`config.mk`:
```
export PLATFORM = asap7
export DESIGN_NAME = sync_fifo_top
export DESIGN_NICKNAME = d
export VERILOG_FILES = /design/src/rtl/sync_fifo_pkg.sv /design/src/rtl/sync_fifo_mem.sv /design/src/rtl/sync_fifo_top.sv
export SDC_FILE = /design/constraint.sdc
export NUM_CORES = 1
export LEC_CHECK = 0
export ABC_AREA = 1
export BUFFER_PORTS_ARGS = -buffer_cell BUFx2_ASAP7_75t_R
export CORE_ASPECT_RATIO = 1.5
export CORE_MARGIN = 0.75
export CORE_UTILIZATION = 29
export CORNER = BC
export CTS_BUF_LIST = BUFx8_ASAP7_75t_R
export DETAILED_ROUTE_END_ITERATION = 8
export GPL_TIMING_DRIVEN = 0
export PLACE_DENSITY = 0.56
export SYNTH_ARGS = -nofsm -noshare
export SYNTH_HDL_FRONTEND = slang
export SYNTH_SLANG_ARGS = --single-unit
export TNS_END_PERCENT = 20
```
`constraint.sdc`:
```
# times in ps, capacitances in fF
create_clock -name CLK -period 243 [get_ports CLK]
set_clock_uncertainty 10 [all_clocks]
set_input_delay 48.6 -clock CLK [delete_from_list [all_inputs] [get_ports CLK]]
set_output_delay 48.6 -clock CLK [all_outputs]
set_load 5 [all_outputs]
```
`src/rtl/sync_fifo_pkg.sv`:
```
// Shared definitions for the synchronous FIFO: default parameters, pointer
// width derivation and the per-cycle access decode type.
package sync_fifo_pkg;

    localparam int DEF_DATA_WIDTH    = 8;
    localparam int DEF_MEM_DEPTH     = 8;
    localparam int DEF_AFULL_THRESH  = 6;
    localparam int DEF_AEMPTY_THRESH = 2;
    localparam int DEF_FWFT          = 1;

    // Accepted-access combination for one cycle, encoded as {read, write}.
    typedef enum logic [1:0] {
        OP_IDLE  = 2'b00,
        OP_WRITE = 2'b01,
        OP_READ  = 2'b10,
        OP_BOTH  = 2'b11
    } fifo_op_e;

    // Storage address width; the pointers carry one extra wrap bit on top.
    function automatic int addr_width(input int depth);
        return (depth < 2) ? 1 : $clog2(depth);
    endfunction

    function automatic int ptr_width(input int depth);
        return addr_width(depth) + 1;
    endfunction

endpackage

```
`src/rtl/sync_fifo_mem.sv`:
```
// FIFO storage: synchronous write port, asynchronous read port.
// Contents are deliberately not reset.
module sync_fifo_mem
    import sync_fifo_pkg::*;
#(
    parameter int DATA_WIDTH = DEF_DATA_WIDTH,
    parameter int MEM_DEPTH  = DEF_MEM_DEPTH,
    parameter int ADDR_W     = addr_width(MEM_DEPTH)
) (
    input  logic                  CLK,
    input  logic                  wr_en,
    input  logic [ADDR_W-1:0]     wr_addr,
    input  logic [DATA_WIDTH-1:0] wr_data,
    input  logic [ADDR_W-1:0]     rd_addr,
    output logic [DATA_WIDTH-1:0] rd_data
);

    logic [DATA_WIDTH-1:0] mem_q [MEM_DEPTH];

    always_ff @(posedge CLK) begin
        if (wr_en) begin
            mem_q[wr_addr] <= wr_data;
        end
    end

    assign rd_data = mem_q[rd_addr];

endmodule

```
`src/rtl/sync_fifo_top.sv`:
```
// Single-clock FIFO: pointer control, occupancy flags, sticky error flags and
// a build-time choice between fall-through and registered read data.
module sync_fifo_top
    import sync_fifo_pkg::*;
#(
    parameter int DATA_WIDTH    = DEF_DATA_WIDTH,
    parameter int MEM_DEPTH     = DEF_MEM_DEPTH,
    parameter int AFULL_THRESH  = DEF_AFULL_THRESH,
    parameter int AEMPTY_THRESH = DEF_AEMPTY_THRESH,
    parameter int FWFT          = DEF_FWFT
) (
    input  logic                                CLK,
    input  logic                                RST,
    input  logic                                WR_EN,
    input  logic [DATA_WIDTH-1:0]               WR_DATA,
    input  logic                                RD_EN,
    output logic [DATA_WIDTH-1:0]               RD_DATA,
    output logic                                RD_VALID,
    output logic                                FULL,
    output logic                                EMPTY,
    output logic                                ALMOST_FULL,
    output logic                                ALMOST_EMPTY,
    output logic [$clog2(MEM_DEPTH):0]          COUNT,
    output logic                                OVERFLOW,
    output logic                                UNDERFLOW,
    input  logic                                CLR_ERR
);

    localparam int ADDR_W = addr_width(MEM_DEPTH);
    localparam int PTR_W  = ptr_width(MEM_DEPTH);
    localparam logic [PTR_W-1:0] AF_LEVEL = PTR_W'(AFULL_THRESH);
    localparam logic [PTR_W-1:0] AE_LEVEL = PTR_W'(AEMPTY_THRESH);
    localparam logic [PTR_W-1:0] PTR_ONE  = PTR_W'(1);

    logic [PTR_W-1:0]      wptr_q, wptr_d;
    logic [PTR_W-1:0]      rptr_q, rptr_d;
    logic [PTR_W-1:0]      count;
    logic                  empty;
    logic                  full;
    logic                  wr_accept;
    logic                  rd_accept;
    logic                  overflow_q, overflow_d;
    logic                  underflow_q, underflow_d;
    logic [DATA_WIDTH-1:0] head_data;
    fifo_op_e              op;

    // Flags look only at registered pointers, so a same-cycle read never
    // frees space for a write and a same-cycle write never feeds a read.
    assign count = wptr_q - rptr_q;
    assign empty = (wptr_q == rptr_q);
    assign full  = (wptr_q[PTR_W-1] != rptr_q[PTR_W-1]) &&
                   (wptr_q[ADDR_W-1:0] == rptr_q[ADDR_W-1:0]);

    assign wr_accept = WR_EN && !full;
    assign rd_accept = RD_EN && !empty;
    assign op        = fifo_op_e'({rd_accept, wr_accept});

    always_comb begin
        wptr_d = wptr_q;
        rptr_d = rptr_q;
        case (op)
            OP_WRITE: wptr_d = wptr_q + PTR_ONE;
            OP_READ:  rptr_d = rptr_q + PTR_ONE;
            OP_BOTH: begin
                wptr_d = wptr_q + PTR_ONE;
                rptr_d = rptr_q + PTR_ONE;
            end
            default: ;
        endcase
    end

    // Setting beats clearing when both happen in the same cycle.
    always_comb begin
        overflow_d  = (overflow_q  && !CLR_ERR) || (WR_EN && full);
        underflow_d = (underflow_q && !CLR_ERR) || (RD_EN && empty);
    end

    always_ff @(posedge CLK or negedge RST) begin
        if (!RST) begin
            wptr_q      <= '0;
            rptr_q      <= '0;
            overflow_q  <= 1'b0;
            underflow_q <= 1'b0;
        end else begin
            wptr_q      <= wptr_d;
            rptr_q      <= rptr_d;
            overflow_q  <= overflow_d;
            underflow_q <= underflow_d;
        end
    end

    sync_fifo_mem #(
        .DATA_WIDTH (DATA_WIDTH),
        .MEM_DEPTH  (MEM_DEPTH),
        .ADDR_W     (ADDR_W)
    ) u_mem (
        .CLK     (CLK),
        .wr_en   (wr_accept),
        .wr_addr (wptr_q[ADDR_W-1:0]),
        .wr_data (WR_DATA),
        .rd_addr (rptr_q[ADDR_W-1:0]),
        .rd_data (head_data)
    );

    generate
        if (FWFT != 0) begin : g_fwft
            assign RD_DATA  = head_data;
            assign RD_VALID = !empty;
        end else begin : g_reg_read
            logic [DATA_WIDTH-1:0] rd_data_q, rd_data_d;
            logic                  rd_valid_q, rd_valid_d;

            // Data holds its last value between accepted reads.
            always_comb begin
                rd_data_d  = rd_data_q;
                rd_valid_d = rd_accept;
                if (rd_accept) begin
                    rd_data_d = head_data;
                end
            end

            always_ff @(posedge CLK or negedge RST) begin
                if (!RST) begin
                    rd_data_q  <= '0;
                    rd_valid_q <= 1'b0;
                end else begin
                    rd_data_q  <= rd_data_d;
                    rd_valid_q <= rd_valid_d;
                end
            end

            assign RD_DATA  = rd_data_q;
            assign RD_VALID = rd_valid_q;
        end
    endgenerate

    assign FULL         = full;
    assign EMPTY        = empty;
    assign ALMOST_FULL  = (count >= AF_LEVEL);
    assign ALMOST_EMPTY = (count <= AE_LEVEL);
    assign COUNT        = count;
    assign OVERFLOW     = overflow_q;
    assign UNDERFLOW    = underflow_q;

endmodule

```
-- Yosys cells after proc, flatten, opt, wreduce, memory -nomap -nowiden
Memory sizes are Yosys's and may differ from the RTL's.
Index checks and enable logic that the tools add are counted.
- $add $sub $neg: 3
- $lt $le $gt $ge: 2
- muxes and demuxes: 2
- eq/ne operators: 6
- reduce and logical (&&, ||, !) cells: 14
- operators by type and width (operator ; number):
    adder 4 x 1 -> 4 bit, second input constant ; 2
    logical AND 1 bit ; 7
    == test 2 bit, second input constant ; 2
    == test 4 bit ; 1
    greater-or-equal comparator 4 x 3 -> 1 bit, second input constant ; 1
    less-or-equal comparator 4 x 2 -> 1 bit, second input constant ; 1
    OR reduction 2 bit ; 2
    subtractor 4 bit ; 1
    == test 3 bit ; 1
    logical NOT 1 bit ; 3
    == test 2 x 1 -> 1 bit, second input constant ; 1
    logical OR 1 bit ; 2
    two-way mux 1 bit ; 2
    inequality test 1 bit ; 1
- register bits: 10
- memory bits (writable): 64
- input port bits: 13
- memories kept: 1
- logic and storage cells: 32
- memory list (memory ; words ; bits a word ; read ports ; clocked after Yosys merged registers in ; wr ports ; RTL line ; text):
    u_mem.mem_q ; 8 ; 8 ; 1 ; 0 ; 1 ; sync_fifo_mem.sv:18 ; logic [DATA_WIDTH-1:0] mem_q [MEM_DEPTH];

-- Longest topological paths before layout
Gate-level depths: netlist of run 1.
- depth after elaboration: 6
- mapped depth: 9
- mapped depth without buffers: 7

-- Hierarchy
Synthesis of run 1 repeated with hierarchy kept, for this count alone.
- cell total of the unflattened synthesis: 489
- area, all modules: 61.630 µm²
- by module, submodules not included (module ; cells each ; times used ; seq. area each (µm²) ; area an instance (µm²)):
    sync_fifo_mem ; 397 ; 1 ; 18.662 ; 48.872
    sync_fifo_top ; 92 ; 1 ; 3.791 ; 12.758

-- Worst setup path after synthesis of run 1
Ideal clock, no wire load.
- kind: reg-to-output
- from: register rptr_q[0]
- to: output port ALMOST_EMPTY
- data required time: 184.4 ps
- data arrival time: 195.0 ps
- setup slack: -10.6 ps
- cell stages (with the launch flop): 8
- path through: DFFASRHQNx1 -> BUFx2 -> NOR2x1 -> INVx1 -> FAx1 -> INVx1 -> AO21x1 -> AOI21x1
- longest elaborated chain between the ends: 2
- RTL lines (element ; RTL line ; text):
    start: declaration ; sync_fifo_top.sv:36 ; logic [PTR_W-1:0] rptr_q, rptr_d;
    start signal: assignment ; sync_fifo_top.sv:86 ; rptr_q <= rptr_d;
    subtractor 4 bit ; sync_fifo_top.sv:49 ; assign count = wptr_q - rptr_q;
    net COUNT[1] ; sync_fifo_top.sv:23 ; output logic [$clog2(MEM_DEPTH):0] COUNT,
    less-or-equal comparator 4 x 2 -> 1 bit ; sync_fifo_top.sv:140 ; assign ALMOST_EMPTY = (count <= AE_LEVEL);
    end: declaration ; sync_fifo_top.sv:22 ; output logic ALMOST_EMPTY,
The timed path passes the listed nets, and every way through them passes these cells.

-- Worst setup path after layout of run 1
- from: register rptr_q[0]
- to: output port ALMOST_EMPTY
- longest elaborated chain between the ends: 2
- RTL lines (element ; RTL line):
    subtractor 4 bit ; sync_fifo_top.sv:49
    less-or-equal comparator 4 x 2 -> 1 bit ; sync_fifo_top.sv:140
Every way passes these cells.

==> results, run 1 <==
- The signed area change from the synthesized netlist to the final layout is 14.99%.
- The signal arrival time at the worst endpoint is 220 ps.
- After detailed routing, the M4 layer carries 63 um of wire.
- The deepest level of the CTS H-tree is 3.
- Summing over every cut layer, the via total after detailed routing is 4,508.
- Global routing consumed, over all layers together, 6.490% of the routing resources.
- Detailed routing placed a total of 913 um of wire on M3.
- The filler-free cell count of the finished design is 738.
- After detailed routing, the number of remaining DRC violations is 0.
- The worst path required time is 184 ps.
- The part of the Yosys area used for sequential elements is 29.75%.
- The count of buffers added on input and output ports is 23.
- The number of warning messages in the yosys log is 1.
- The startpoint of the worst-slack reg-to-reg timing path is wptr_q[0]$_DFFE_PN0P_.
- The number of sinks handled by clock tree synthesis is 74.
- STA classifies the critical path endpoint as a primary output.
- Setup repair after global routing could not meet its margin everywhere.
- The leakage component of the power is 52.12 nW.
- The final max-slew violation count is 0.
- After the last flow step, the layout net total stands at 603.
- Entering global routing, the biggest net connects 12 pins.
- The CTS tree is built.
- After detailed routing, the total wire length is 1568 um.
- After clock tree synthesis, the clock-pin slew on the worst setup and hold paths is 12 ps.
- The die covers 311.9 um^2.
- The clock passes through at most 2 buffers.
- After layout, the worst path uses 114.5% of the clock period.
- The clock latency of the later-clocked register in the worst-skew pair is 41 ps.
- The utilization of the core after routing is 34.02%.
- In this run the cell area of the synthesized design comes to 75.48 um^2.
- The via count of the first global-routing pass came to 4,565.
- The TritonCTS buffer count is 9.
- The worst hold-check path type is in -> async.
- The number of cells traversed by the worst register-to-register path is 10.
- The sort of element at the start of the critical path is a register.
- The flow ran to the end, but the final reports show violations.
- 32 I/O pins were placed.
- The top-area cell type share of the netlist area is 24.72%.
- The maximum fanout along the worst path is 3.
- The footprint of the flip-flops and latches is 22.45 um^2.
- Setup violations remaining at the end of the flow were counted as 16.
- The synthesized netlist contains 31 unique library cells.
- Routability-driven placement finished with a final weighted congestion of 0.5721.
- The number of antenna diodes in the final layout is 0.
- The clock period minus worst slack is 278.1 ps.
- The multi-input combinational cells in the finished layout cover a total of 42.47 um^2.
- The initial standard-cell utilization of the core is 29.59%.
- The fraction of layout instances using a drive strength above 1 is 36.70%.
- The post-detailed-route via-to-cell ratio is 6.108.
- The destination of the worst register-to-register timing path is u_mem.mem_q[2][6]$_DFFE_PP_.
- The setup slack after layout is -35.13 ps.
- The worst-case IR drop observed on VDD is 8600 uV.
- The count of maximum capacitance violations is 0.
- Once detail routing completed, the nets flagged for antenna violations numbered 0.
- The per-cell routed wire length is 2.125 um.
- The initialized floorplan defines 72 standard-cell rows.
- The starting DRC count in detailed routing is 60.
- The share of synthesized registers carrying an async set or reset is 13.51%.
- The y dimension of the die is 21.26 um.
- The relative slew slack is 82.87%.
- The final-report hold violation count is 0.
- The actual transition at the worst max-transition pin is 54.81 ps.
- Counting the fill cells in the layout gives 1,214.
- Global routing finished with a remaining overflow of 0.
- The hold slack is 7.853 ps.
- In the post-synthesis netlist, the biggest area contributors are DFFHQNx1_ASAP7_75t_R (25%), NAND3x1_ASAP7_75t_R (14%), NAND2x2_ASAP7_75t_R (13%).
- After detailed placement, the total cell area comes to 81.79 um^2.
- For this design the ratio of total power to cell area is 47,250 nW/um^2.
- In this run the register-to-register setup slack is 4 ps.
- The first global-routing pass estimated 2440 um of wire.
- The first TritonRoute pass finished after 5 iterations.
- The post-placement cell count is 706.
- Among all flip-flop cells after synthesis, the most frequent one is DFFHQNx1_ASAP7_75t_R.
- Timing would allow up to 3.595 GHz.
- The M2 wire length is 559 um.
- The root cell of the clock tree is BUFx8_ASAP7_75t_R.
- The number of instances in the synthesized netlist is 530.
- The final reports fail on setup timing.
- The largest total area in the synthesized netlist belongs to DFFHQNx1_ASAP7_75t_R.
- The sum of internal, switching and leakage power is 4.101 mW.
- The area of all placed cells without fillers is 86.79 um^2.
- The average size of a mapped cell is 0.1424 um^2.
- The category of the most critical setup path is reg -> out.
- The area of the core is 255.1 um^2.
- The final HPWL from detailed placement is 1202 um.
- The count of state elements after synthesis is 74.
- The die is 14.67 um wide.
how the worst max path moves through the flow:
stage                          startpoint      endpoint  slack [ps]
floorplan           rptr_q[0]$_DFFE_PN0P_  ALMOST_EMPTY          -3
global placement    rptr_q[0]$_DFFE_PN0P_    RD_DATA[5]         -40
detailed placement  rptr_q[0]$_DFFE_PN0P_    RD_DATA[1]         -39
CTS                 rptr_q[0]$_DFFE_PN0P_  ALMOST_EMPTY         -37
global route        rptr_q[0]$_DFFE_PN0P_  ALMOST_EMPTY         -44
finish              rptr_q[0]$_DFFE_PN0P_  ALMOST_EMPTY         -35
what timing repair did:
action / 4_1_cts / 5_1_grt
endpoints found under the setup margin: 16 / 16
endpoints found under the hold margin: 10 / 0
setup buffers: 13 / 3
hold buffers: 1 / 0
gates resized for setup: 46 / 2
pin swaps: 14 / 9
cells by family after synthesis:
| family | count (synthesis) | share of synthesized area, % |
|---|---|---|
| xor gates and xnor gates | 13 | 2.762 |
| adders and majority gates | 1 | 0.2704 |
| buffers and inverters | 132 | 14.29 |
| AOI/OAI and AO/OA | 139 | 21.61 |
| other | 1 | 0.05795 |
| DFF | 74 | 29.75 |
| and+or+nand+nor | 170 | 31.25 |
synthesized netlist by cell type, drive strengths merged, types with 2 or more instances:
library cell and number:
XOR2 11, OAI21 77, AO21 19, AOI21 3, NAND2 86, NAND3 64
AND3 5, OA21 17, AND2 4, NOR2 9, AO32 2, INV 89
AOI221 7, XNOR2 2, BUF 43, AOI22 5, AO22 8, DFFASRHQN 10
DFFHQN 64
cell usage in the layout, fill, tap and decap left out, types with 3 or more instances in the layout:
master and count:
DFFASRHQNx1_ASAP7_75t_R 10, NAND3x1_ASAP7_75t_R 64, BUFx12f_ASAP7_75t_R 14, NAND2x2_ASAP7_75t_R 66
AO22x2_ASAP7_75t_R 3, AO21x1_ASAP7_75t_R 19, NAND2x1_ASAP7_75t_R 20, BUFx6f_ASAP7_75t_R 18
TIEHIx1_ASAP7_75t_R 10, XOR2x2_ASAP7_75t_R 11, OA21x2_ASAP7_75t_R 17, BUFx3_ASAP7_75t_R 38
AOI22x1_ASAP7_75t_R 5, AND3x1_ASAP7_75t_R 5, OAI21x1_ASAP7_75t_R 77, BUFx8_ASAP7_75t_R 12
BUFx2_ASAP7_75t_R 9, AOI21x1_ASAP7_75t_R 3, AO22x1_ASAP7_75t_R 5, NOR2x1_ASAP7_75t_R 5
AOI221x1_ASAP7_75t_R 7, INVx2_ASAP7_75t_R 12, NOR2x2_ASAP7_75t_R 4, DFFHQNx1_ASAP7_75t_R 64
INVx1_ASAP7_75t_R 78, INVx3_ASAP7_75t_R 3, AND2x2_ASAP7_75t_R 4
registers in the layout (all words and copies together) (netlist names):
name,count
wptr_q,4
u_mem.mem_q,64
OVERFLOW,1
rptr_q,4
UNDERFLOW,1
metrics by stage:
step	setup WS (ps)	setup TNS (ps)
after global placement	-39.57	-203.4
after global routing	-44.44	-512.5
after floorplan	-2.927	-2.927
final	-35.13	-360.5
after CTS	-36.99	-404.4
after detailed placement	-39.02	-195.2
worst max-delay path, stage by stage, from the launching register on:
cell and delay, ps:
DFFASRHQNx1_ASAP7_75t_R 53, BUFx6f_ASAP7_75t_R 20, NOR2x2_ASAP7_75t_R 8, INVx2_ASAP7_75t_R 6, FAx1_ASAP7_75t_R 28, INVx1_ASAP7_75t_R 15, AO21x1_ASAP7_75t_R 20, AOI21x1_ASAP7_75t_R 9
BUFx3_ASAP7_75t_R 17
layer usage:
metal  vias to the layer above  GRT usage, %  part of all wire (%)
M1                        1808             -                     -
M2                        2540         12.71                    36
M3                         134         15.19                    58
M4                          26         1.494                   4.0
M5                           0         1.640                   2.0
M6                           0             0                     0
M7                           -             0                     0
area by class of cell:
type,count,share of cell area [%]
plain buffers,42,8.282
clock buffers,12,2.419
clock inverters,4,0.2352
inverters,89,4.754
multi-input cells,323,48.93
flip-flops and latches,74,25.87
well taps,144,4.838
tie cells,10,0.5039
repair buffers,40,4.166
power breakdown:
part / total (mW) / switching, mW / internal, mW / leakage (nW)
sequential: 0.950 / 0.0897 / 0.860 / 11.2
combinational: 2.75 / 1.59 / 1.16 / 39.0
clock: 0.396 / 0.170 / 0.226 / 1.92
total: 4.10 / 1.85 / 2.25 / 52.1
No activity file was read; power rests on OpenSTA's default activity.
==> run 2: changes to the inputs <==
- CELL_PAD_IN_SITES_DETAIL_PLACEMENT: not set -> 1
- CELL_PAD_IN_SITES_GLOBAL_PLACEMENT: not set -> 1
- PLACE_DENSITY: 0.56 -> 0.63
==> run 2 against run 1 <==
The run still ends with setup timing unresolved. Global-route usage increased by 0.36 points. Via count about the same. Register-to-register slack improved by 2 ps. Clock power decreased by 13%. Sequential power about the same. Fmax increased by 1.5%. Setup slack improved by 4.0 ps. First-iteration DRC count decreased by 58%. Highest routed layer unchanged.
==> results, run 2 (synthesized netlist as in run 1, its figures left out) <==
- Result of the run: complete, but fails checks (unchanged).
- Violated checks: setup timing (unchanged).
- The critical path buffer and inverter count was 3 (was 4).
- The largest delay contributor family on the critical path is flip-flops (was buffers and inverters).
- The signal arrival time at the worst endpoint came to 216 ps (was 220 ps).
- The number of top-level design ports is 32 (unchanged).
- The number of nets in the finished design was 607 (was 603).
- The final period utilization was 112.8% (was 114.5%).
- The top achievable clock speed is 3.648 GHz (was 3.595 GHz).
- The overall die area came to 311.9 um^2 (unchanged).
- The startpoint of the worst-slack reg-to-reg timing path is rptr_q[1]$_DFFE_PN0P_ (was wptr_q[0]$_DFFE_PN0P_).
- The maximum vdd ir drop was 7416 uV (was 8600 uV).
- The hold slack is 7.992 ps (was 7.853 ps).
- The global-route usage over all layers is 6.845% (was 6.490%).
- The site row count came to 72 (unchanged).
- The DRC violation count after routing is 0 (unchanged).
- The M3 wire length came to 992 um (was 913 um).
- The clock-pin slew of the registers on the worst-case setup and hold paths came to 13 ps (was 12 ps).
- The maximum fanout along the worst path is 3 (unchanged).
- The signed area change from the synthesized netlist to the final layout is 15.05% (was 14.99%).
- The via count is 4,504 (was 4,508).
- The sort of element at the start of the critical path is a register (unchanged).
- The accumulated negative setup slack was -345.2 ps (was -360.5 ps).
- The area occupied by multi-input gates is 42.49 um^2 (was 42.47 um^2).
- The final HPWL from detailed placement is 1276 um (was 1202 um).
- The critical path's largest stage delay was 49 ps (was 53 ps).
- The per-cell routed wire length came to 2.256 um (was 2.125 um).
- The area of the core is 255.1 um^2 (unchanged).
- The deepest level of the CTS H-tree is 3 (unchanged).
- The number of flip-flops under the largest register name was 64 (unchanged).
- The worst path required time came to 184 ps (about the same).
- The worst hold-check path type was in -> async (unchanged).
- The relative slew slack is 86.10% (was 82.87%).
- The global-route wire length before repair was 2560 um (was 2440 um).
- The footprint of the flip-flops and latches was 22.45 um^2 (unchanged).
- The final global-route overflow total is 0 (unchanged).
- The deepest clock path buffer count is 2 (unchanged).
- The total of endpoints with negative setup slack in the final report came to 16 (unchanged).
- The most common library cell in the layout ignoring fill and taps is INVx1_ASAP7_75t_R (unchanged).
- The TritonCTS buffer count is 9 (unchanged).
- The number of sinks handled by clock tree synthesis was 74 (unchanged).
- The clock latency of the later-clocked register in the worst-skew pair is 42 ps (was 41 ps).
- The horizontal die dimension is 14.67 um (unchanged).
- Most frequent cells in the layout: INVx1_ASAP7_75t_R (82), OAI21x1_ASAP7_75t_R (77), NAND2x2_ASAP7_75t_R (66) (was INVx1_ASAP7_75t_R (78), OAI21x1_ASAP7_75t_R (77), NAND2x2_ASAP7_75t_R (66)).
- The number of nets with antenna violations after routing is 0 (unchanged).
- The final max-slew violation count is 0 (unchanged).
- The initial standard-cell utilization of the core was 29.59% (unchanged).
- The start point of the critical path is rptr_q[0]$_DFFE_PN0P_ (unchanged).
- The fraction of layout instances using a drive strength above 1 is 36.62% (was 36.70%).
- The number of iterations in the first detailed-routing pass is 2 (was 5).
- The pin count of the biggest net entering global routing is 12 (unchanged).
- The total routed wirelength came to 1674 um (was 1568 um).
- Unrepaired setup endpoints after global routing: true (unchanged).
- The number of antenna diodes came to 0 (unchanged).
- The sum of internal, switching and leakage power was 4.133 mW (was 4.101 mW).
- Regs by FF count: u_mem.mem_q x64, rptr_q x4, wptr_q x4 (unchanged).
- The largest register by flop count is u_mem.mem_q (unchanged).
- The power density of the placed cells is 47,590 nW/um^2 (was 47,250 nW/um^2).
- The count of maximum capacitance violations is 0 (unchanged).
- The type of element capturing the critical path is a primary output (unchanged).
- The CTS tree is built (unchanged).
- The actual transition at the worst max-transition pin is 44.49 ps (was 54.81 ps).
- The M2 wire length was 607 um (was 559 um).
- The category of the most critical setup path is reg -> out (unchanged).
- The final-report hold violation count was 0 (unchanged).
- The count of port buffers added during placement came to 23 (unchanged).
- The clock period minus worst slack is 274.1 ps (was 278.1 ps).
- The root cell of the clock tree was BUFx8_ASAP7_75t_R (unchanged).
- The post-detailed-route via-to-cell ratio is 6.070 (was 6.108).
- The y dimension of the die was 21.26 um (unchanged).
- The last weighted congestion value of the routability-driven placer is 0.5467 (was 0.5721).
- The setup slack after layout came to -31.13 ps (was -35.13 ps).
- The starting DRC count in detailed routing is 25 (was 60).
- The via count of the first global-routing pass is 4,660 (was 4,565).
- The number of fillers in the final layout is 1,381 (was 1,214).
- Chain of cells forming the critical path: BUFx6f -> NOR2x2 -> INVx2 -> FAx1 -> XOR2x2 -> AO21x1 -> AOI21x1 -> BUFx3 (was BUFx6f -> NOR2x2 -> INVx2 -> FAx1 -> INVx1 -> AO21x1 -> AOI21x1 -> BUFx3).
- The total length of routed M4 wires came to 42 um (was 63 um).
- The leakage component of the power came to 52.09 nW (was 52.12 nW).
- The cell with the largest stage delay on the worst path was DFFASRHQNx1_ASAP7_75t_R (unchanged).
-- run 2: power by group --
part	switching, mW	total [mW]	internal [mW]
clock network	0.171	0.345	0.174
registers	0.0913	0.951	0.860
logic	1.62	2.84	1.22
-- run 2: layout make-up --
cell class / instances / area share, %
buffer: 42 / 8.261
clock buffer: 9 / 1.813
clock inverter: 7 / 0.3526
inverter: 89 / 4.768
multi-input combinational: 323 / 48.93
sequential: 74 / 25.86
tap: 144 / 4.835
tie: 10 / 0.5037
timing repair buffer: 44 / 4.684
-- run 2: repair_timing --
item,in CTS,in global routing
setup endpoints to repair,16,16
gates cloned,1,0
pin swaps,16,11
hold buffers,1,0
hold endpoints to repair,10,0
gates resized for setup,45,15
setup buffers,11,8
-- run 2: through the flow --
| step | setup slack, ps | cells | util, % | instance area, um^2 |
|---|---|---|---|---|
| after floorplan | -2.927 | 539 | - | 75.92 |
| after global placement | -37.25 | 706 | 32.06 | 81.79 |
| after detailed placement | -37.31 | 706 | 32.06 | 81.79 |
| after CTS | -38.52 | 735 | 33.68 | 85.91 |
| after global routing | -41.19 | 742 | 34.04 | 86.84 |
| final | -31.13 | 742 | 34.04 | 86.84 |
-- run 2: worst register-to-register path, delay by kind of cell (launching register included) --
family | cells | stage delay, ps
xor+xnor | 1 | 32
compound gates | 1 | 10
buf+inv | 4 | 87
simple gates | 3 | 44
flops | 1 | 46
-- run 2: final timing paths --
kind | to | slack [ps] | depth (start not counted)
max in group asynchronous | wptr_q[0]$_DFFE_PN0P_ | 203 | 2
min in group CLK | OVERFLOW$_DFF_PN0_ | 14 | 3
max reg2reg | u_mem.mem_q[6][7]$_DFFE_PP_ | 6 | 9
min | UNDERFLOW$_DFF_PN0_ | 8 | 2
max | ALMOST_EMPTY | -31 | 8
min reg2reg | u_mem.mem_q[6][6]$_DFFE_PP_ | 33 | 3
-- run 2: routing by layer --
| metal | track usage [%] | up-vias | share of wire [%] |
|---|---|---|---|
| M4 | 1.185 | 27 | 2.5 |
| M3 | 16.36 | 93 | 59 |
| M1 | - | 1815 | - |
| M5 | 1.796 | 0 | 1.9 |
| M6 | 0 | 0 | 0 |
| M2 | 13.29 | 2569 | 36 |
| M7 | 0 | - | 0 |
==> run 3: changes to the inputs <==
- BUFFER_PORTS_ARGS: -buffer_cell BUFx2_ASAP7_75t_R -> -buffer_cell BUFx4_ASAP7_75t_R
==> run 3 against run 2 <==
The run still ends with setup timing unresolved. First-iteration DRC count grew 68%. Design area grew 1.4%. Combinational power grew 3%. Global-route usage grew 0.11 points. Power grew 3.3%. Via count grew 1.4%. Non-clock buffer count grew 1. Largest cell class unchanged. Highest routed layer unchanged.
==> results, run 3 (synthesized netlist as in run 1, its figures left out) <==
- The leakage component of the power is 53.45 nW (was 52.09 nW).
- The count of maximum capacitance violations came to 0 (unchanged).
- The top achievable clock speed is 3.649 GHz (was 3.648 GHz).
- The total routed wirelength is 1702 um (was 1674 um).
- The final max-slew violation count came to 0 (unchanged).
- The total length of routed M4 wires is 40 um (was 42 um).
- The pin count of the biggest net entering global routing is 12 (unchanged).
- The power density of the placed cells is 48,460 nW/um^2 (was 47,590 nW/um^2).
- The CTS tree is built (unchanged).
- The root cell of the clock tree is BUFx8_ASAP7_75t_R (unchanged).
- The largest register by flop count is u_mem.mem_q (unchanged).
- The signal arrival time at the worst endpoint is 215 ps (was 216 ps).
- The type of element capturing the critical path is a primary output (unchanged).
- The via count of the first global-routing pass is 4,605 (was 4,660).
- Regs by FF count: u_mem.mem_q x64, rptr_q x4, wptr_q x4 (unchanged).
- The portion of total power attributed to sequential cells is 22.3% (was 23.0%).
- The proportion of power drawn by combinational gates is 68.7% (was 68.6%).
- The final HPWL from detailed placement is 1289 um (was 1276 um).
- Unrepaired setup endpoints after global routing: true (unchanged).
- The clock period minus worst slack was 274.1 ps (about the same).
- The signed area change from the synthesized netlist to the final layout is 16.65% (was 15.05%).
- The final period utilization is 112.8% (about the same).
- The actual transition at the worst max-transition pin is 43.84 ps (was 44.49 ps).
- The portion of total power attributed to the clock network came to 9.0% (was 8.3%).
- The worst path required time came to 184 ps (about the same).
- The final global-route overflow total was 0 (unchanged).
- Most frequent cells in the layout: INVx1_ASAP7_75t_R (78), OAI21x1_ASAP7_75t_R (77), NAND2x2_ASAP7_75t_R (66) (was INVx1_ASAP7_75t_R (82), OAI21x1_ASAP7_75t_R (77), NAND2x2_ASAP7_75t_R (66)).
- The initial standard-cell utilization of the core came to 29.59% (unchanged).
- The internal power summed over all cells is 2.364 mW (was 2.252 mW).
- The starting DRC count in detailed routing is 42 (was 25).
- The reported net switching power is 1.903 mW (was 1.880 mW).
- The number of top-level design ports was 32 (unchanged).
- The M2 wire length is 622 um (was 607 um).
- The final-report hold violation count came to 0 (unchanged).
- The category of the most critical setup path is reg -> out (unchanged).
- The number of nets with antenna violations after routing is 0 (unchanged).
- The clock latency of the later-clocked register in the worst-skew pair is 41 ps (was 42 ps).
- The total of endpoints with negative setup slack in the final report is 16 (unchanged).
- The setup slack after layout is -31.05 ps (was -31.13 ps).
- The area of the core is 255.1 um^2 (unchanged).
- The area of all placed cells without fillers is 88.05 um^2 (was 86.84 um^2).
- The maximum fanout along the worst path is 3 (unchanged).
- The number of sinks handled by clock tree synthesis is 74 (unchanged).
- The deepest clock path buffer count is 2 (unchanged).
- The overall die area was 311.9 um^2 (unchanged).
- The most common library cell in the layout ignoring fill and taps is INVx1_ASAP7_75t_R (unchanged).
- The global-route usage over all layers was 6.954% (was 6.845%).
- The filler-free cell count of the finished design is 743 (was 742).
- The DRC violation count after routing is 0 (unchanged).
- The number of iterations in the first detailed-routing pass is 4 (was 2).
- Result of the run: complete, but fails checks (unchanged).
- The area occupied by multi-input gates came to 42.49 um^2 (unchanged).
- The total cell area at the placement stage is 82.46 um^2 (was 81.79 um^2).
- The site row count is 72 (unchanged).
- The maximum vdd ir drop came to 7207 uV (was 7416 uV).
- The y dimension of the die is 21.26 um (unchanged).
- The fraction of layout instances using a drive strength above 1 is 37.40% (was 36.62%).
- The fraction of power spent switching nets came to 44.59% (was 45.50%).
- The global-route wire length before repair is 2567 um (was 2560 um).
- The last weighted congestion value of the routability-driven placer is 0.5479 (was 0.5467).
- The deepest level of the CTS H-tree is 3 (unchanged).
- The footprint of the flip-flops and latches came to 22.45 um^2 (unchanged).
- The number of fillers in the final layout was 1,397 (was 1,381).
- The worst hold-check path type was in -> async (unchanged).
- The via count is 4,565 (was 4,504).
- The number of antenna diodes was 0 (unchanged).
- The M3 wire length is 1007 um (was 992 um).
- The per-cell routed wire length was 2.291 um (was 2.256 um).
- The clock-pin slew of the registers on the worst-case setup and hold paths came to 13 ps (about the same).
- The horizontal die dimension was 14.67 um (unchanged).
- The number of flip-flops under the largest register name is 64 (unchanged).
- The number of nets in the finished design is 608 (was 607).
- Violated checks: setup timing (unchanged).
- The post-placement cell count was 706 (unchanged).
- The count of port buffers added during placement is 23 (unchanged).
- The TritonCTS buffer count came to 9 (unchanged).
- The relative slew slack is 86.30% (was 86.10%).
- The post-detailed-route via-to-cell ratio came to 6.144 (was 6.070).
- The sort of element at the start of the critical path is a register (unchanged).
## run 3: cell types whose count changed in the layout (fill, tap and decap cells not counted), sizes merged
cell  delta
BUF      +3
INV      -2
## run 3: power by group through the flow
stage,registers [mW],logic (mW),clock network (mW)
detailed placement,0.970,2.66,0
finish,0.952,2.93,0.385
floorplan,0.954,2.21,0
global route,0.964,3.05,0.406
global placement,0.967,2.63,0
CTS,0.955,2.88,0.390
## run 3: repair_timing
item                       4_1_cts  5_1_grt
pin swaps                       17       11
setup endpoints to repair       16       17
hold endpoints to repair        10        0
cloned                           1        0
setup buffers                   13        8
gates resized for setup         51       12
hold buffers                     1        0
## run 3: final timing paths
| kind | start | to | slack, ps | cells past startpoint |
|---|---|---|---|---|
| worst max-delay path | rptr_q[0]$_DFFE_PN0P_ | ALMOST_EMPTY | -31 | 8 |
| worst min-delay path | RST | UNDERFLOW$_DFF_PN0_ | 7 | 2 |
| worst max register to register | wptr_q[0]$_DFFE_PN0P_ | u_mem.mem_q[1][7]$_DFFE_PP_ | 9 | 10 |
| worst min register to register | u_mem.mem_q[7][6]$_DFFE_PP_ | u_mem.mem_q[7][6]$_DFFE_PP_ | 34 | 3 |
| max in group asynchronous | RST | wptr_q[2]$_DFFE_PN0P_ | 201 | 2 |
| min in group CLK | RD_EN | UNDERFLOW$_DFF_PN0_ | 19 | 2 |
## run 3: layout make-up
type / instances / share of cell area (%)
sequential: 74 / 25.50
buffer: 41 / 8.015
tap: 144 / 4.769
clock buffer: 11 / 2.186
inverter: 89 / 4.703
timing repair buffer: 46 / 5.779
multi-input combinational: 323 / 48.25
clock inverter: 5 / 0.2981
tie: 10 / 0.4968
## run 3: critical path, cell delays in order, from the launching register on
cell                     delay, ps
DFFASRHQNx1_ASAP7_75t_R         49
BUFx6f_ASAP7_75t_R              18
NOR2x2_ASAP7_75t_R               8
INVx2_ASAP7_75t_R                7
FAx1_ASAP7_75t_R                28
INVx1_ASAP7_75t_R               16
AO21x1_ASAP7_75t_R              20
AOI21x1_ASAP7_75t_R             11
BUFx6f_ASAP7_75t_R              15
## run 3: routing by layer
layer / part of all wire [%] / global-route usage [%] / up-vias
M1: - / - / 1817
M6: 0 / 0 / 0
M5: 1.8 / 1.913 / 0
M3: 59 / 16.69 / 89
M2: 37 / 13.45 / 2636
M7: 0 / 0 / -
M4: 2.4 / 1.082 / 23
## run 3: stage by stage
| stage | utilization (%) | hold slack [ps] | worst slack (ps) | TNS [ps] | power [mW] |
|---|---|---|---|---|---|
| 4_1_cts | 34.21 | 5.673 | -36.02 | -457.8 | 4.222 |
| 3_5_place_dp | 32.33 | 32.94 | -38.31 | -229.9 | 3.625 |
| 6_report | 34.52 | 7.141 | -31.05 | -377.2 | 4.267 |
| 2_1_floorplan | - | 21.70 | -2.927 | -2.927 | 3.168 |
| 3_3_place_gp | 32.33 | 32.59 | -39.88 | -239.2 | 3.593 |
| 5_1_grt | 34.52 | 6.251 | -41.31 | -506.8 | 4.415 |
